--- config.mk ---
export PLATFORM = asap7
export DESIGN_NAME = codelock_ctrl
export DESIGN_NICKNAME = d
export VERILOG_FILES = /design/src/rtl/codelock_pkg.sv /design/src/rtl/codelock_timer.sv /design/src/rtl/codelock_ctrl.sv
export SDC_FILE = /design/constraint.sdc
export NUM_CORES = 1
export LEC_CHECK = 0
export BUFFER_PORTS_ARGS = -buffer_cell BUFx2_ASAP7_75t_R
export CELL_PAD_IN_SITES_DETAIL_PLACEMENT = 0
export CELL_PAD_IN_SITES_GLOBAL_PLACEMENT = 1
export CORE_ASPECT_RATIO = 1.75
export CORE_UTILIZATION = 44
export CORNER = WC
export DETAILED_ROUTE_END_ITERATION = 10
export MAX_ROUTING_LAYER = M5
export PLACE_DENSITY_LB_ADDON = 0.1
export SLEW_MARGIN = 0
export SYNTH_ARGS = -nofsm -noshare
export SYNTH_HDL_FRONTEND = slang
export SYNTH_SLANG_ARGS = --single-unit
--- constraint.sdc ---
# times in ps, capacitances in fF
create_clock -name clk -period 470 [get_ports clk]
set_clock_uncertainty 20 [all_clocks]
set_input_delay 70.5 -clock clk [delete_from_list [all_inputs] [get_ports clk]]
set_output_delay 70.5 -clock clk [all_outputs]
set_load 2 [all_outputs]
--- src/rtl/codelock_pkg.sv ---
// Shared types and constants for the code-lock controller.
// Optional auto-relock is enabled by CODELOCK_AUTO_RELOCK_EN.
package codelock_pkg;

    localparam int DEF_DW     = 4;
    localparam int DEF_DIGITS = 4;
    localparam int BCD_MAX    = 9;

    typedef enum logic [2:0] {
        ST_LOCKED  = 3'd0,
        ST_CHECK   = 3'd1,
        ST_OPEN    = 3'd2,
        ST_SETCODE = 3'd3,
        ST_LOCKOUT = 3'd4
    } state_e;

    // First digit of the list lands in the most significant nibble.
    function automatic logic [DEF_DIGITS*DEF_DW-1:0] pack_code(
        input logic [DEF_DW-1:0] d [DEF_DIGITS]
    );
        logic [DEF_DIGITS*DEF_DW-1:0] w;
        w = '0;
        for (int i = 0; i < DEF_DIGITS; i++) begin
            w = {w[DEF_DIGITS*DEF_DW-DEF_DW-1:0], d[i]};
        end
        return w;
    endfunction

endpackage

--- src/rtl/codelock_timer.sv ---
// Loadable down-counter shared by lockout and auto-relock
// (auto-relock only with CODELOCK_AUTO_RELOCK_EN).
module codelock_timer
#(
    parameter int TW = 8
) (
    input  logic          clk,
    input  logic          rst,
    input  logic          load_i,
    input  logic          en_i,
    input  logic [TW-1:0] load_val_i,
    output logic          zero_o
);

    logic [TW-1:0] cnt_q;
    logic [TW-1:0] cnt_d;

    always_comb begin
        cnt_d = cnt_q;
        if (load_i) begin
            cnt_d = load_val_i;
        end else if (en_i && (cnt_q != '0)) begin
            cnt_d = cnt_q - 1'b1;
        end
    end

    always_ff @(posedge clk or negedge rst) begin
        if (!rst) begin
            cnt_q <= '0;
        end else begin
            cnt_q <= cnt_d;
        end
    end

    assign zero_o = (cnt_q == '0);

endmodule

--- src/rtl/codelock_ctrl.sv ---
// Code-lock sequencer: digit entry, check, lockout and code change.
// Define CODELOCK_AUTO_RELOCK_EN to relock OPEN after RELOCK_CYC idle cycles.
module codelock_ctrl
    import codelock_pkg::*;
#(
    parameter int DIGITS     = DEF_DIGITS,
    parameter int DW         = DEF_DW,
    parameter int MAX_TRIES  = 3,
    parameter int LOCK_CYC   = 24_000_000,
    parameter int RELOCK_CYC = 48_000_000,
    parameter logic [DIGITS*DW-1:0] DEFAULT_CODE = 16'h1234
) (
    input  logic                         clk,
    input  logic                         rst,
    input  logic                         digit_pulse,
    input  logic [DW-1:0]                digit_val,
    input  logic                         enter_pulse,
    input  logic                         clear_pulse,
    input  logic                         set_pulse,
    output logic                         unlocked,
    output logic                         alarm,
    output logic [1:0]                   err_cnt,
    output logic [$clog2(DIGITS+1)-1:0]  entry_cnt,
    output logic [2:0]                   state,
    output logic [DIGITS*DW-1:0]         disp_code
);

    localparam int CW   = $clog2(DIGITS+1);
    localparam int BW   = DIGITS*DW;
    localparam int MAXC = (LOCK_CYC > RELOCK_CYC) ? LOCK_CYC : RELOCK_CYC;
    localparam int TW   = (MAXC > 2) ? $clog2(MAXC) : 1;

    localparam logic [TW-1:0] LOCK_LD = TW'(LOCK_CYC - 1);
    localparam logic [CW-1:0] FULL    = CW'(DIGITS);
    localparam logic [1:0]    TRIES   = 2'(MAX_TRIES);

    state_e          state_q, state_d;
    logic [BW-1:0]   buf_q, buf_d;
    logic [BW-1:0]   code_q, code_d;
    logic [CW-1:0]   cnt_q, cnt_d;
    logic [1:0]      err_q, err_d;
    logic            unl_q, alm_q;

    logic            t_load, t_en, t_zero;
    logic [TW-1:0]   t_val;

    logic            clr, ent, setp, dig;
    logic            dig_ok, dig_acc, match;

    // One winner per cycle: clear > enter > set > digit.
    assign clr  = clear_pulse;
    assign ent  = enter_pulse & ~clear_pulse;
    assign setp = set_pulse & ~clear_pulse & ~enter_pulse;
    assign dig  = digit_pulse & ~clear_pulse & ~enter_pulse & ~set_pulse;

    assign dig_ok  = 32'(digit_val) <= 32'(BCD_MAX);
    assign dig_acc = dig && dig_ok && (cnt_q != FULL);
    assign match   = (cnt_q == FULL) && (buf_q == code_q);

`ifdef CODELOCK_AUTO_RELOCK_EN
    localparam logic [TW-1:0] RELK_LD = TW'(RELOCK_CYC - 1);
    logic any_key;
    assign any_key = digit_pulse | enter_pulse | clear_pulse | set_pulse;
`endif

    always_comb begin
        state_d = state_q;
        buf_d   = buf_q;
        code_d  = code_q;
        cnt_d   = cnt_q;
        err_d   = err_q;
        t_load  = 1'b0;
        t_en    = 1'b0;
        t_val   = LOCK_LD;

        unique case (state_q)
            ST_LOCKED: begin
                if (clr) begin
                    buf_d = '0;
                    cnt_d = '0;
                end else if (ent) begin
                    state_d = ST_CHECK;
                end else if (dig_acc) begin
                    buf_d = {buf_q[BW-DW-1:0], digit_val};
                    cnt_d = cnt_q + 1'b1;
                end
            end

            ST_CHECK: begin
                buf_d = '0;
                cnt_d = '0;
                if (match) begin
                    state_d = ST_OPEN;
                    err_d   = '0;
`ifdef CODELOCK_AUTO_RELOCK_EN
                    t_load  = 1'b1;
                    t_val   = RELK_LD;
`endif
                end else begin
                    err_d = err_q + 2'd1;
                    if (err_d == TRIES) begin
                        state_d = ST_LOCKOUT;
                        t_load  = 1'b1;
                        t_val   = LOCK_LD;
                    end else begin
                        state_d = ST_LOCKED;
                    end
                end
            end

            ST_OPEN: begin
                if (clr) begin
                    buf_d = '0;
                    cnt_d = '0;
                end else if (ent) begin
                    state_d = ST_LOCKED;
                end else if (setp) begin
                    state_d = ST_SETCODE;
                    buf_d   = '0;
                    cnt_d   = '0;
                end
`ifdef CODELOCK_AUTO_RELOCK_EN
                // Any key restarts the idle window, even a dropped one.
                if (any_key) begin
                    t_load = 1'b1;
                    t_val  = RELK_LD;
                end else if (t_zero) begin
                    state_d = ST_LOCKED;
                end else begin
                    t_en = 1'b1;
                end
`endif
            end

            ST_SETCODE: begin
                if (clr) begin
                    state_d = ST_OPEN;
                    buf_d   = '0;
                    cnt_d   = '0;
`ifdef CODELOCK_AUTO_RELOCK_EN
                    t_load  = 1'b1;
                    t_val   = RELK_LD;
`endif
                end else if (ent) begin
                    if (cnt_q == FULL) begin
                        state_d = ST_OPEN;
                        code_d  = buf_q;
                        buf_d   = '0;
                        cnt_d   = '0;
`ifdef CODELOCK_AUTO_RELOCK_EN
                        t_load  = 1'b1;
                        t_val   = RELK_LD;
`endif
                    end
                end else if (dig_acc) begin
                    buf_d = {buf_q[BW-DW-1:0], digit_val};
                    cnt_d = cnt_q + 1'b1;
                end
            end

            ST_LOCKOUT: begin
                if (t_zero) begin
                    state_d = ST_LOCKED;
                    err_d   = '0;
                end else begin
                    t_en = 1'b1;
                end
            end

            default: begin
                state_d = ST_LOCKED;
            end
        endcase
    end

    always_ff @(posedge clk or negedge rst) begin
        if (!rst) begin
            state_q <= ST_LOCKED;
            buf_q   <= '0;
            code_q  <= DEFAULT_CODE;
            cnt_q   <= '0;
            err_q   <= '0;
            unl_q   <= 1'b0;
            alm_q   <= 1'b0;
        end else begin
            state_q <= state_d;
            buf_q   <= buf_d;
            code_q  <= code_d;
            cnt_q   <= cnt_d;
            err_q   <= err_d;
            unl_q   <= (state_d == ST_OPEN) || (state_d == ST_SETCODE);
            alm_q   <= (state_d == ST_LOCKOUT);
        end
    end

    codelock_timer #(
        .TW(TW)
    ) u_timer (
        .clk        (clk),
        .rst        (rst),
        .load_i     (t_load),
        .en_i       (t_en),
        .load_val_i (t_val),
        .zero_o     (t_zero)
    );

    assign unlocked  = unl_q;
    assign alarm     = alm_q;
    assign err_cnt   = err_q;
    assign entry_cnt = cnt_q;
    assign state     = state_q;
    assign disp_code = buf_q;

endmodule

--- asap7_excerpts/config.mk ---
# Some lines of asap7/config.mk
# The design's config.mk overrides what is set with ?=.
export DONT_USE_CELLS          = *x1p*_ASAP7* *xp*_ASAP7*
export DONT_USE_CELLS          += SDF* ICG*
export MIN_ROUTING_LAYER       ?= M2
export MIN_CLK_ROUTING_LAYER   ?= M4
export MAX_ROUTING_LAYER       ?= M7
--- asap7_excerpts/tech.lef ---
# Some lines of asap7/lef/asap7_tech_1x_201209.lef
LAYER M2
  TYPE ROUTING ;
  DIRECTION HORIZONTAL ;
  WIDTH 0.018 ;
  PITCH 0.045 0.036 ;
END M2
LAYER M3
  TYPE ROUTING ;
  DIRECTION VERTICAL ;
  PITCH 0.036 ;
  WIDTH 0.018 ;
END M3
LAYER M4
  TYPE ROUTING ;
  DIRECTION HORIZONTAL ;
  PITCH 0.048 ;
  WIDTH 0.024 ;
END M4
LAYER M5
  TYPE ROUTING ;
  DIRECTION VERTICAL ;
  PITCH 0.048 ;
  WIDTH 0.024 ;
END M5
LAYER M6
  TYPE ROUTING ;
  DIRECTION HORIZONTAL ;
  PITCH 0.064 ;
  WIDTH 0.032 ;
END M6
LAYER M7
  TYPE ROUTING ;
  DIRECTION VERTICAL ;
  PITCH 0.064 ;
  WIDTH 0.032 ;
  TYPE ROUTING ;
  DIRECTION VERTICAL ;
END M7
# Some lines of asap7/lef/asap7sc7p5t_28_R_1x_220121a.lef
SITE asap7sc7p5t
  CLASS CORE ;
  SIZE 0.054 BY 0.270 ;
END asap7sc7p5t
--- asap7_excerpts/setRC.tcl ---
# Some lines of asap7/setRC.tcl
# kohm/um and fF/um, for estimates until the routed wires are extracted.
set_layer_rc -layer M2 -resistance 4.62311E-02 -capacitance 1.84542E-01
set_layer_rc -layer M3 -resistance 3.63251E-02 -capacitance 1.53955E-01
set_layer_rc -layer M4 -resistance 2.03083E-02 -capacitance 1.89434E-01
set_layer_rc -layer M5 -resistance 1.93005E-02 -capacitance 1.71593E-01
set_layer_rc -layer M6 -resistance 1.18619E-02 -capacitance 1.76146E-01
set_layer_rc -layer M7 -resistance 1.25311E-02 -capacitance 1.47030E-01
set_wire_rc -signal -resistance 3.23151E-02 -capacitance 1.73323E-01
set_wire_rc -clock -resistance 5.13971E-02 -capacitance 1.44549E-01
--- asap7_excerpts/cells.lib ---
/* Excerpt of the cell library that the flow read, with its values unchanged. It holds, for a
   selection of cell families, the type with the most total area after synthesis of run 1. It also
   covers part of the worst setup path after synthesis of run 1. Delay tables are given for some
   arcs of that path, cut to the rows and columns near its slews and loads. Where several tables fit
   an arc's edges, the slowest sets its delay; tables that set no delay on this path are left out.
   All files have the units and conditions of the first. Everything else is left out. */
/* asap7/lib/NLDM/asap7sc7p5t_AO_RVT_SS_nldm_211120.lib.gz */
library (asap7sc7p5t_AO_RVT_SS_nldm_211120) {
  delay_model : table_lookup;
  capacitive_load_unit (1,ff);
  leakage_power_unit : "1pW";
  time_unit : "1ps";
  voltage_unit : "1V";
  nom_temperature : 100;
  nom_voltage : 0.63;
  operating_conditions (PVT_0P63V_100C) {
    process : 1;
    temperature : 100;
    voltage : 0.63;
  }
  lu_table_template (delay_template_7x7_x1) {
    variable_1 : input_net_transition;
    variable_2 : total_output_net_capacitance;
  }
  cell (AO21x1_ASAP7_75t_R) {
    area : 0.08748;
    pin (Y) {
      direction : output;
      function : "(A1 * A2) + (B)";
      timing () {
        related_pin : "A2";
        timing_sense : positive_unate;
        timing_type : combinational;
        cell_fall (delay_template_7x7_x1) {
          index_1 ("20, 40, 80");
          index_2 ("0.72, 1.44");
          values ( \
            "32.7014, 37.2763", \
            "38.4522, 42.9665", \
            "46.2973, 51.1757" \
          );
        }
      }
    }
    pin (A1) {
      direction : input;
      capacitance : 0.514506;
    }
    pin (A2) {
      direction : input;
      capacitance : 0.528252;
    }
    pin (B) {
      direction : input;
      capacitance : 0.529141;
    }
  }
}
/* asap7/lib/NLDM/asap7sc7p5t_INVBUF_RVT_SS_nldm_220122.lib.gz */
library (asap7sc7p5t_INVBUF_RVT_SS_nldm_211120) {
  lu_table_template (delay_template_7x7_x1) {
    variable_1 : input_net_transition;
    variable_2 : total_output_net_capacitance;
  }
  cell (BUFx6f_ASAP7_75t_R) {
    area : 0.1458;
    pin (Y) {
      direction : output;
      function : "A";
      timing () {
        related_pin : "A";
        timing_sense : positive_unate;
        timing_type : combinational;
        cell_fall (delay_template_7x7_x1) {
          index_1 ("5, 10, 20");
          index_2 ("2.88, 5.76");
          values ( \
            "23.4347, 26.8166", \
            "25.3251, 28.6431", \
            "28.8082, 32.1925" \
          );
        }
      }
    }
    pin (A) {
      direction : input;
      capacitance : 1.11924;
    }
  }
}
/* asap7/lib/NLDM/asap7sc7p5t_OA_RVT_SS_nldm_211120.lib.gz */
library (asap7sc7p5t_OA_RVT_SS_nldm_211120) {
  lu_table_template (delay_template_7x7_x1) {
    variable_1 : input_net_transition;
    variable_2 : total_output_net_capacitance;
  }
  cell (OA21x2_ASAP7_75t_R) {
    area : 0.10206;
    leakage_power () {
      value : 2495.68;
    }
    pin (Y) {
      direction : output;
      function : "(A1 * B) + (A2 * B)";
      timing () {
        related_pin : "A2";
        timing_sense : positive_unate;
        timing_type : combinational;
        cell_fall (delay_template_7x7_x1) {
          index_1 ("20, 40, 80");
          index_2 ("1.44, 2.88");
          values ( \
            "40.2472, 45.5464", \
            "46.4492, 51.7218", \
            "56.8295, 62.3002" \
          );
        }
      }
    }
    pin (A1) {
      direction : input;
      capacitance : 0.513005;
    }
    pin (A2) {
      direction : input;
      capacitance : 0.542924;
    }
    pin (B) {
      direction : input;
      capacitance : 0.531608;
    }
  }
}
/* asap7/lib/NLDM/asap7sc7p5t_SEQ_RVT_SS_nldm_220123.lib */
library (asap7sc7p5t_SEQ_RVT_SS_nldm_220123) {
  lu_table_template (delay_template_7x7) {
    variable_1 : input_net_transition;
    variable_2 : total_output_net_capacitance;
  }
  cell (DFFASRHQNx1_ASAP7_75t_R) {
    area : 0.37908;
    leakage_power () {
      value : 4004.39;
    }
    pin (QN) {
      direction : output;
      function : "IQN";
      timing () {
        related_pin : "CLK";
        timing_sense : non_unate;
        timing_type : rising_edge;
        cell_fall (delay_template_7x7) {
          index_1 ("5, 10");
          index_2 ("1.44, 2.88");
          values ( \
            "89.6984, 103.894", \
            "91.5516, 105.75" \
          );
        }
      }
    }
    pin (CLK) {
      direction : input;
      capacitance : 0.433982;
    }
    pin (D) {
      direction : input;
      capacitance : 0.527811;
    }
    pin (RESETN) {
      direction : input;
      capacitance : 0.704025;
    }
    pin (SETN) {
      direction : input;
      capacitance : 1.02641;
    }
    ff (IQN,IQNN) {
      clear : "!SETN";
      clocked_on : "CLK";
      next_state : "!D";
      preset : "!RESETN";
    }
  }
}
/* asap7/lib/NLDM/asap7sc7p5t_SIMPLE_RVT_SS_nldm_211120.lib.gz */
library (asap7sc7p5t_SIMPLE_RVT_SS_nldm_211120) {
  lu_table_template (delay_template_7x7_x1) {
    variable_1 : input_net_transition;
    variable_2 : total_output_net_capacitance;
  }
  cell (NAND2x1_ASAP7_75t_R) {
    area : 0.08748;
    leakage_power () {
      value : 1019.9;
    }
    pin (Y) {
      direction : output;
      function : "(!A) + (!B)";
    }
    pin (A) {
      direction : input;
      capacitance : 0.924899;
    }
    pin (B) {
      direction : input;
      capacitance : 0.924444;
    }
  }
  cell (OR4x1_ASAP7_75t_R) {
    area : 0.10206;
    pin (Y) {
      direction : output;
      function : "(A) + (B) + (C) + (D)";
      timing () {
        related_pin : "D";
        timing_sense : positive_unate;
        timing_type : combinational;
        cell_fall (delay_template_7x7_x1) {
          index_1 ("20, 40, 80");
          index_2 ("0.72, 1.44");
          values ( \
            "59.705, 66.0229", \
            "62.8918, 69.2171", \
            "68.3739, 74.7798" \
          );
        }
      }
    }
    pin (A) {
      direction : input;
      capacitance : 0.553988;
    }
    pin (B) {
      direction : input;
      capacitance : 0.50988;
    }
    pin (C) {
      direction : input;
      capacitance : 0.505853;
    }
    pin (D) {
      direction : input;
      capacitance : 0.524946;
    }
  }
  cell (XNOR2x2_ASAP7_75t_R) {
    area : 0.16038;
    leakage_power () {
      value : 3279.96;
    }
    pin (Y) {
      direction : output;
      function : "(A * B) + (!A * !B)";
    }
    pin (A) {
      direction : input;
      capacitance : 0.902191;
    }
    pin (B) {
      direction : input;
      capacitance : 0.858791;
    }
  }
  cell (XOR2x1_ASAP7_75t_R) {
    area : 0.17496;
    pin (Y) {
      direction : output;
      function : "(A * !B) + (!A * B)";
      timing () {
        related_pin : "A";
        timing_sense : positive_unate;
        timing_type : combinational;
        when : "!B";
        cell_fall (delay_template_7x7_x1) {
          index_1 ("20, 40, 80");
          index_2 ("0.72, 1.44");
          values ( \
            "38.439, 41.5328", \
            "43.2839, 46.3489", \
            "51.2158, 54.4366" \
          );
        }
      }
    }
    pin (A) {
      direction : input;
      capacitance : 1.40758;
    }
    pin (B) {
      direction : input;
      capacitance : 1.41527;
    }
  }
}
* Cells and area after synthesis of run 1, for the excerpt's cell types
** Instances and area
- DFFASRHQNx1 :: count 66, total area 25.019 um^2
- NAND2x1 :: count 38, total area 3.324 um^2
- OA21x2 :: count 27, total area 2.756 um^2
- XNOR2x2 :: count 12, total area 1.925 um^2
- AO21x1 :: count 17, total area 1.487 um^2
- BUFx6f :: count 4, total area 0.583 um^2
- OR4x1 :: count 3, total area 0.306 um^2
- XOR2x1 :: count 1, total area 0.175 um^2
- types not in the excerpt (31) :: count 203, total area 19.493 um^2
- all cells :: count 371, total area 55.069 um^2

* Slew, load and delay along the worst setup path after synthesis of run 1
OpenSTA, ideal clock, no wires.
** Launch
- Kind :: register to register
- Launch clock arrival :: 0.0 ps
** Arc by arc
- DFFASRHQNx1 :: arc CLK to QN, transitions rise to fall, input transition 0.0 ps, fanout 3, output load 2.86 fF, cell delay 101.9 ps
- XOR2x1 :: arc A to Y, transitions fall to fall, input transition 59.9 ps, fanout 1, output load 0.52 fF, cell delay 46.4 ps
- OR4x1 :: arc D to Y, transitions fall to fall, input transition 23.7 ps, fanout 1, output load 0.47 fF, cell delay 58.1 ps
- OR5x1 :: arc E to Y, transitions fall to fall, input transition 19.8 ps, fanout 2, output load 1.03 fF, cell delay 76.7 ps
- OA21x2 :: arc A2 to Y, transitions fall to fall, input transition 29.6 ps, fanout 4, output load 1.96 fF, cell delay 45.1 ps
- AO21x1 :: arc A2 to Y, transitions fall to fall, input transition 20.5 ps, fanout 1, output load 1.12 fF, cell delay 35.4 ps
- BUFx6f :: arc A to Y, transitions fall to fall, input transition 19.2 ps, fanout 6, output load 4.71 fF, cell delay 30.7 ps
- BUFx12f :: arc A to Y, transitions fall to fall, input transition 15.3 ps, fanout 10, output load 8.20 fF, cell delay 28.9 ps
- AOI22x1 :: arc B2 to Y, transitions fall to rise, input transition 15.0 ps, fanout 1, output load 0.53 fF, cell delay 19.0 ps
** End of the path
- Data arrival time :: 442.0 ps
- Required time :: 409.4 ps
- Setup slack :: -32.6 ps

==> impl_metrics.toml, run 1 <==
[cells_and_area]
layout_commonest_cell = "BUFx2"
mostFrequentLayoutCells = "BUFx2, DFFASRHQNx1, TIEHIx1"
drive_above_1_share = 0.452
num_antenna_cells = 0
areaGrowthSynthToFinish_pct = 25.7
finalNetCount = 545
fillers = 695

[setup_path]
path_delay_family = "simple AND/OR/NAND/NOR gates"
crit_fanout = 5
worstPathRequired_ps = 510
cp-startpoint = "disp_code[10]$_DFFE_PN0P_"
startpoint_type = "register"
cp.arrival_ps = 515
crit_chain = "XOR2x2 -> OR3x1 -> OR5x1 -> OA21x2 -> AO21x1 -> BUFx3 -> AOI22x1"
crit_slowest_cell = "DFFASRHQNx1"
endpoint_kind = "register"
critical_path.reg2reg.startpoint = "disp_code[10]$_DFFE_PN0P_"
crit_path_max_incr_delay_ps = 102
critical_path_buf_inv_count = 1
critical_path_class = "register to register"

[routing]
wl_m4_um = 45
m2_length_um = 392
drt_iter0_markers = 51
routed_wl_um = 1160
via_per_inst = 5.90
routedWlPerCell_um = 1.79
drtAntennaViolNets = 0
dr.max_layer_used = "M5"
routed-wl-m3_um = 684
drc = 0
drtPass1Iterations = 4
vias = 3822

[logic_synthesis]
synth_comb_area_leader = "simple AND/OR/NAND/NOR gates"
ys_types = 39
synth_cells = 371
async_reset_ff_frac = 1.00
ys.flop_type = "DFFASRHQNx1"
yosysSeqAreaShare = 0.454
synth_fa_ha_area_frac = 0
synth_simple_gate_area_share = 0.200
synth_xor_area_frac = 0.0704
synth_seq_cells = 66
synth-compound-area-share = 0.179
synth.avg_cell_area_sq_um = 0.148
syn_area_sq_um = 55.1
yosysWarnings = 1

[timing]
drv_slew = 0
finalSetupViolations = 4
finalHoldViolCount = 0
finalCritPeriodShare = 1.01
max_freq_mhz = 2110
tightestPinTransition_ps = 185
rsz0062_at_grt = "yes"
maxSlewHeadroom = 0.423
period_needed_ps = 475
fin_ws_ps = -4.59

[die]
die-area_sq_um = 176
coreArea_sq_um = 123
die_h_um = 16.8
num_io_pins = 36
num_rows = 54
start_util = 0.448
die_w_um = 10.5

[status]
violations = "negative setup slack"
status = "finished with violations"

[power]
vdd_ir_drop_max_mv = 1.43
p_per_area_nw_per_um2 = 6090
p_leak_nw = 826
power_mw = 0.422

[clock_network]
cts_buffers = 9
clock-root-buffer = "BUFx4"
cts_tree = "done"
clockBufferDepth = 2
clk_pin_slew_ps = 35
clock_sinks = 66
clkLatencyLatePin_ps = 91
h-tree-depth = 3

[placement]
pre_cts_ws_ps = -7.18
port_buffers = 35
gp_congestion = 0.598
place_hpwl_um = 837

[grt]
grt_first_pass_wirelength_um = 1770
grt_start_max_net_pins = 36
gr-usage-all-layers = 0.104
overflow = 0
grt_pass1_vias = 3788

[worst_hold_path]
min_path_type = "input port to asynchronous set/reset pin"

[job]
drv_cap = 0
-- registers in the layout (all words and copies together), names as in the netlist --
signal         cells
alarm              1
err_cnt            2
unlocked           1
entry_cnt          3
u_timer.cnt_q     26
state              1
disp_code         16
code_q            16
-- synthesized netlist by cell type (4+ instances only) --
library cell / number / area share
DFFASRHQNx1: 66 / 0.45
AO21x1: 17 / 0.027
XNOR2x2: 12 / 0.035
BUFx6f: 4 / 0.011
AOI21x1: 13 / 0.028
INVx1: 38 / 0.030
OR2x2: 13 / 0.021
AND3x1: 18 / 0.029
NAND2x1: 38 / 0.060
OA21x2: 27 / 0.050
OA211x2: 16 / 0.034
AND2x2: 16 / 0.025
BUFx2: 8 / 0.011
AOI22x1: 4 / 0.011
BUFx3: 19 / 0.030
AND4x1: 11 / 0.020
AO221x1: 4 / 0.011
XOR2x2: 10 / 0.029
OR3x1: 6 / 0.0095
AND5x1: 4 / 0.0085
-- metal layers --
metal,global-route usage,up-vias
M7,-,-
M5,0.0295,0
M2,0.149,2146
M3,0.191,144
M1,-,1502
M4,0.0152,30
M6,-,0
-- worst paths after layout --
| kind | slack [ps] | to | cells after the start |
|---|---|---|---|
| worst max-delay path | -5 | u_timer.cnt_q[16]$_DFFE_PN0P_ | 7 |
| worst max register to register | -5 | u_timer.cnt_q[16]$_DFFE_PN0P_ | 7 |
| worst min register to register | 82 | u_timer.cnt_q[25]$_DFFE_PN0P_ | 1 |
| min in group clk | 6 | disp_code[0]$_DFFE_PN0P_ | 2 |
| worst min-delay path | 4 | alarm$_DFF_PN0_ | 2 |
| max in group asynchronous | 298 | u_timer.cnt_q[14]$_DFFE_PN0P_ | 3 |
-- where the power goes --
| group | switching [mW] | internal, mW |
|---|---|---|
| sequential | 0.0182 | 0.140 |
| combinational | 0.0796 | 0.0892 |
| clock | 0.0498 | 0.0439 |
| total | 0.148 | 0.273 |
-- metrics by stage --
step	util	TNS, ps	hold WS (ps)	cells	instance area, sq um
3_5_place_dp	0.541	-16.5	81.2	621	66.4
2_1_floorplan	-	-543	7.66	436	58.3
5_1_grt	0.564	-71.5	0.179	648	69.2
6_report	0.564	-11.7	3.71	648	69.2
3_3_place_gp	0.541	-6.36	81.3	621	66.4
4_1_cts	0.556	-12.9	2.11	638	68.3
-- cell families (layout without fill, tap and decap cells) --
| kind of cell | after synthesis | in the layout |
|---|---|---|
| compound gates | 89 | 90 |
| xor+xnor | 24 | 24 |
| other cells | 1 | 66 |
| simple gates | 117 | 117 |
| flops | 66 | 66 |
| buf+inv | 74 | 177 |
-- area by class of cell --
cell class	instances	area [sq um]	area share
clock buffers	11	1.30	0.0187
clock inverters	5	0.437	0.00632
inverters	40	1.82	0.0263
multi-input cells	231	25.1	0.362
flip-flops and latches	66	25.0	0.361
well taps	108	3.15	0.0455
tie cells	66	2.89	0.0417
repair buffers	121	9.52	0.138
-- timing repair --
action | 4_1_cts | 5_1_grt
endpoints found under the hold margin | 27 | 0
gates cloned | 0 | 3
pin swaps | 1 | 2
setup buffers | 0 | 7
hold buffers | 1 | 0
endpoints found under the setup margin | 6 | 26
gates resized for setup | 1 | 9
Power figures use the tool's default switching activity.
==> run 2: changes to the inputs <==
- CORE_UTILIZATION: 44 -> 30
- MAX_ROUTING_LAYER: M5 -> default
==> run 2 against run 1 <==
Compared with the run above:
- flip-flop and latch count unchanged
- clock-buffer cell count rose by 3
- clock power rose by 4.8%
- core utilization shrank 18 points
- wire length grew 14%
- power is 1.7% higher
- setup slack gained 1.2 ps
- critical path depth unchanged
- maximum frequency is 0.26% higher
- the flow still finishes with violations (negative setup slack)
- combinational power about the same
- global-route usage decreased by 3.7 points
==> impl_metrics.toml, run 2 (synthesis results as in run 1) <==
[routing]
m2_length_um = 436
dr.max_layer_used = "M5"
routedWlPerCell_um = 1.96
drtAntennaViolNets = 0
via_per_inst = 5.88
drt_iter0_markers = 41
routed-wl-m3_um = 798
wl_m4_um = 45
drtPass1Iterations = 3
drc = 0
vias = 3954
routed_wl_um = 1320

[cells_and_area]
regMostFlops = "u_timer.cnt_q"
areaGrowthSynthToFinish_pct = 27.4
mostFrequentLayoutCells = "BUFx2, DFFASRHQNx1, TIEHIx1"
fillers = 960
layout_commonest_cell = "BUFx2"
stdcell_count = 673
drive_above_1_share = 0.449
num_antenna_cells = 0
finalNetCount = 547
largest_reg_flops = 26

[timing]
rsz0062_at_grt = "yes"
fin_ws_ps = -3.37
finalSetupViolations = 4
tightestPinTransition_ps = 197
period_needed_ps = 473
fin_setup_tns_ps = -8.80
finalCritPeriodShare = 1.01
finalHoldViolCount = 0
max_freq_mhz = 2110
drv_slew = 0
hold_ws_ps = 8.68
maxSlewHeadroom = 0.384

[setup_path]
critical_path_buf_inv_count = 1
crit_chain = "XOR2x2 -> OR4x1 -> OR5x1 -> OA21x2 -> AO21x1 -> BUFx6f -> AOI22x1"
cp.arrival_ps = 515
worstPathRequired_ps = 511
critical_path.reg2reg.startpoint = "disp_code[1]$_DFFE_PN0P_"
r2r_slack_ps = -3
crit_fanout = 11
r2r_cells = 7
path_delay_family = "simple AND/OR/NAND/NOR gates"
endpoint_kind = "register"
crit_slowest_cell = "DFFASRHQNx1"
crit_path_max_incr_delay_ps = 105
critical_path_class = "register to register"
startpoint_type = "register"
rr_endpoint = "u_timer.cnt_q[14]$_DFFE_PN0P_"

[clock_network]
cts_buffers = 9
cts_tree = "done"
clock_sinks = 66
clkLatencyLatePin_ps = 91
h-tree-depth = 3
clock-root-buffer = "BUFx4"
clockBufferDepth = 2
clk_pin_slew_ps = 34

[grt]
overflow = 0
grt_first_pass_wirelength_um = 2000
grt_start_max_net_pins = 37
grt_pass1_vias = 3880
gr-usage-all-layers = 0.0670

[placement]
gp_congestion = 0.524
pre_cts_ws_ps = -7.78
place_hpwl_um = 966
port_buffers = 35
placedCellCount = 646

[die]
die_w_um = 12.2
num_io_pins = 36
die_h_um = 19.9
num_rows = 66
coreArea_sq_um = 182
die-area_sq_um = 244
start_util = 0.303

[power]
p_per_area_nw_per_um2 = 6110
p_leak_nw = 833
power_mw = 0.429
vdd_ir_drop_max_mv = 2.31

[worst_hold_path]
min_path_type = "input port to asynchronous set/reset pin"

[status]
violations = "negative setup slack"
status = "finished with violations"

[job]
drv_cap = 0
-- run 2: cell types whose count changed in the layout (fill, tap and decap cells not counted), sizes merged --
cell,delta
BUF,+6
INV,-4
AO21,-1
-- run 2: what timing repair did --
| action | CTS | global route |
|---|---|---|
| setup endpoints to repair | 12 | 35 |
| hold endpoints to repair | 27 | 1 |
| hold buffers | 1 | 1 |
| resized for setup | 1 | 5 |
| pin swaps | 2 | 2 |
| cloned | 0 | 2 |
| setup buffers | 2 | 6 |
-- run 2: layer usage --
layer | GRT usage | vias up
M1 | - | 1501
M2 | 0.118 | 2308
M3 | 0.165 | 113
M4 | 0.0141 | 32
M5 | 0.0227 | 0
M6 | 0 | 0
M7 | 0 | -
-- run 2: metrics by stage --
| step | util | area [sq um] |
|---|---|---|
| 6_report | 0.386 | 70.2 |
| 5_1_grt | 0.386 | 70.2 |
| 4_1_cts | 0.381 | 69.3 |
| 3_5_place_dp | 0.369 | 67.2 |
| 3_3_place_gp | 0.369 | 67.2 |
| 2_1_floorplan | - | 58.3 |
-- run 2: power by group --
group	leakage (nW)	internal [mW]	switching, mW	total, mW
clock	31.0	0.0528	0.0455	0.0983
combinational	647	0.0904	0.0807	0.172
sequential	155	0.140	0.0182	0.158
total	833	0.283	0.144	0.429
-- run 2: area by class of cell --
cell class | count | area (sq um) | area share
sequential | 66 | 25.0 | 0.357
timing repair buffer | 124 | 9.84 | 0.140
clock inverter | 1 | 0.0729 | 0.00104
tap | 132 | 3.85 | 0.0549
tie | 66 | 2.89 | 0.0411
multi-input combinational | 230 | 25.0 | 0.356
inverter | 40 | 1.82 | 0.0260
clock buffer | 14 | 1.72 | 0.0245
-- run 2: how the worst max path moves through the flow --
stage                                  start                            end  slack (ps)  cells after the start
floorplan                 state[0]$_DFF_PN0_       disp_code[3]$_DFFE_PN0P_         -31                      9
global placement    disp_code[1]$_DFFE_PN0P_  u_timer.cnt_q[16]$_DFFE_PN0P_          -7                      7
detailed placement  disp_code[1]$_DFFE_PN0P_  u_timer.cnt_q[16]$_DFFE_PN0P_          -8                      7
CTS                 disp_code[1]$_DFFE_PN0P_  u_timer.cnt_q[14]$_DFFE_PN0P_          -7                      7
global route        disp_code[3]$_DFFE_PN0P_  u_timer.cnt_q[14]$_DFFE_PN0P_         -16                      7
finish              disp_code[1]$_DFFE_PN0P_  u_timer.cnt_q[14]$_DFFE_PN0P_          -3                      7
==> run 3: changes to the inputs <==
- ABC_AREA: default -> 1
==> run 3 against run 2 <==
Compared with the run above:
- the flow now finishes without violations
- wire length is 6.1% higher
- combinational power grew 55%
- global-route usage is 0.32 points lower
- flip-flop and latch count unchanged
- register-to-register slack gained 9 ps
- hold slack better by 4.7 ps
- synthesized area increased by 17%
- sequential power grew 8%
- sequential share of layout area fell by 5.7 points
- clock-buffer cell count decreased by 4
- highest routed layer unchanged
==> impl_metrics.toml, run 3 <==
[status]
status = "finished, final reports clean"

[setup_path]
cp-startpoint = "u_timer.cnt_q[14]$_DFFE_PN0P_"
critical_path.reg2reg.startpoint = "u_timer.cnt_q[14]$_DFFE_PN0P_"
worstPathRequired_ps = 513
r2r_slack_ps = 6
r2r_cells = 10
rr_endpoint = "u_timer.cnt_q[4]$_DFFE_PN0P_"
worstSetupEndpoint = "u_timer.cnt_q[4]$_DFFE_PN0P_"
critical_path_class = "register to register"
critical_path_buf_inv_count = 2
startpoint_type = "register"
endpoint_kind = "register"
crit_fanout = 8
cp.arrival_ps = 507
path_delay_family = "simple AND/OR/NAND/NOR gates"
crit_path_max_incr_delay_ps = 102
cp_num_cells = 10
crit_chain = "NAND2x1 -> NOR2x1 -> NAND2x1 -> NOR2x2 -> NAND3x2 -> BUFx3 -> OAI21x1 -> BUFx6f -> AND2x2 -> OAI21x1"
crit_slowest_cell = "DFFASRHQNx1"

[die]
die_h_um = 21.3
num_rows = 71
die_w_um = 13.1
coreArea_sq_um = 211
start_util = 0.304
num_io_pins = 36
die-area_sq_um = 279

[grt]
grt_first_pass_wirelength_um = 2200
grt_use_m4 = 0.0147
overflow = 0
top_usage_layer = "M3"
grt_pass1_vias = 4333
grt_start_max_net_pins = 35
grt_use_m2 = 0.116
grtUsagem3 = 0.156
gr-usage-all-layers = 0.0639

[power]
p_sw_mw = 0.220
comb_power_share = 0.504
p_seq_frac = 0.323
p_clk_frac = 0.173
p_leak_nw = 992
internal_power_mw = 0.309
vdd_ir_drop_max_mv = 2.63
swShare = 0.416
p_per_area_nw_per_um2 = 6350
power_mw = 0.530

[cells_and_area]
drive_above_1_share = 0.387
regMostFlops = "u_timer.cnt_q"
largest_reg_flops = 26
layout_commonest_cell = "BUFx2"
num_antenna_cells = 0
areaGrowthSynthToFinish_pct = 30.1
final_core_utilization = 0.395
mostFrequentLayoutCells = "BUFx2, NAND2x1, DFFASRHQNx1, TIEHIx1, NOR2x1"
final_area_sq_um = 83.5
fillers = 1091
finalNetCount = 654

[timing]
tightestPinTransition_ps = 178
maxSlewHeadroom = 0.444
rsz0062_at_grt = "yes"
finalHoldViolCount = 0
finalSetupViolations = 0
period_needed_ps = 464
finalCritPeriodShare = 0.988
max_freq_mhz = 2150
drv_slew = 0

[job]
drv_cap = 0

[logic_synthesis]
ys.flop_type = "DFFASRHQNx1"
synth_top_area_share = 0.390
synth.avg_cell_area_sq_um = 0.143
ys_types = 33
synthTopCellsByCount = "NAND2x1, DFFASRHQNx1, NOR2x1"
synth_seq_cells = 66
yosysMostFrequentCell = "NAND2x1"
yosysTopAreaCell = "DFFASRHQNx1"
synth_cells = 448
async_reset_ff_frac = 1.00
ys_top_cells_by_area = "DFFASRHQNx1, NAND2x1, NOR2x1"
syn_area_sq_um = 64.2
yosysWarnings = 1
yosysSeqAreaShare = 0.390

[clock_network]
clock_sinks = 66
cts_buffers = 9
clock-root-buffer = "BUFx4"
clkLatencyLatePin_ps = 95
clk_pin_slew_ps = 38
clockBufferDepth = 2
cts_tree = "done"
h-tree-depth = 3

[routing]
routedWlPerCell_um = 1.77
drt_iter0_markers = 42
drc = 0
drtAntennaViolNets = 0
vias = 4306
drtPass1Iterations = 2
via_per_inst = 5.44
routed_wl_um = 1400

[worst_hold_path]
min_path_type = "input port to register"

[placement]
gp_congestion = 0.510
place_hpwl_um = 1070
place_area_sq_um = 78.4
port_buffers = 35
run 3: how the worst min path moves through the flow:
stage	startpoint	endpoint	depth (start not counted)
CTS	digit_val[0]	disp_code[0]$_DFFE_PN0P_	4
floorplan	rst	code_q[12]$_DFFE_PN1P_	0
global route	digit_val[0]	disp_code[0]$_DFFE_PN0P_	4
detailed placement	err_cnt[1]$_DFFE_PN0P_	err_cnt[1]$_DFFE_PN0P_	1
finish	digit_val[0]	disp_code[0]$_DFFE_PN0P_	4
global placement	err_cnt[1]$_DFFE_PN0P_	err_cnt[1]$_DFFE_PN0P_	1
run 3: per-layer routing:
layer | wire, um | up-vias
M7 | 0 | -
M1 | - | 1741
M4 | 49 | 28
M2 | 458 | 2433
M6 | 0 | 0
M3 | 858 | 104
M5 | 33 | 0
run 3: cell families (layout without fill, tap and decap cells):
group           Yosys count  count (layout)  synth area share
other cells               1              66          0.000682
buf+inv                  70             206            0.0632
compound gates           88              88             0.171
flops                    66              66             0.390
simple gates            183             183             0.275
xor+xnor                 40              40             0.100
run 3: repair_timing:
| action | 4_1_cts | 5_1_grt |
|---|---|---|
| endpoints found under the hold margin | 30 | 0 |
| pin swaps | 8 | 17 |
| setup buffers | 4 | 13 |
| resized for setup | 10 | 17 |
| endpoints found under the setup margin | 31 | 45 |
| cloned | 1 | 1 |
| hold buffers | 8 | 0 |
run 3: power groups by stage:
stage / registers (mW) / clock network, mW / logic (mW)
2_1_floorplan: 0.185 / 0 / 0.168
3_5_place_dp: 0.175 / 0 / 0.244
5_1_grt: 0.174 / 0.0972 / 0.282
6_report: 0.171 / 0.0916 / 0.267
3_3_place_gp: 0.175 / 0 / 0.242
4_1_cts: 0.172 / 0.0938 / 0.254
run 3: stage by stage:
| stage | setup TNS [ps] | setup slack (ps) | hold WS (ps) | cells |
|---|---|---|---|---|
| final | 0 | 5.60 | 13.4 | 791 |
| after global routing | -287 | -17.2 | 9.82 | 791 |
| after CTS | -23.1 | -4.32 | 10.8 | 778 |
| after detailed placement | -28.5 | -4.81 | 74.5 | 749 |
| after global placement | -12.3 | -2.47 | 71.6 | 749 |
| after floorplan | -430 | -33.5 | 7.66 | 513 |
run 3: layout make-up:
| type | count | area [sq um] | area share |
|---|---|---|---|
| timing repair buffer | 135 | 11.1 | 0.133 |
| inverter | 55 | 2.55 | 0.0306 |
| clock buffer | 10 | 1.12 | 0.0134 |
| tie | 66 | 2.89 | 0.0346 |
| clock inverter | 6 | 0.481 | 0.00576 |
| sequential | 66 | 25.0 | 0.300 |
| tap | 142 | 4.14 | 0.0496 |
| multi-input combinational | 311 | 36.2 | 0.433 |
run 3: worst min-delay path: stages:
cell and delay (ps):
BUFx2 23, BUFx2 28, NOR2x1 16, AOI211x1 14
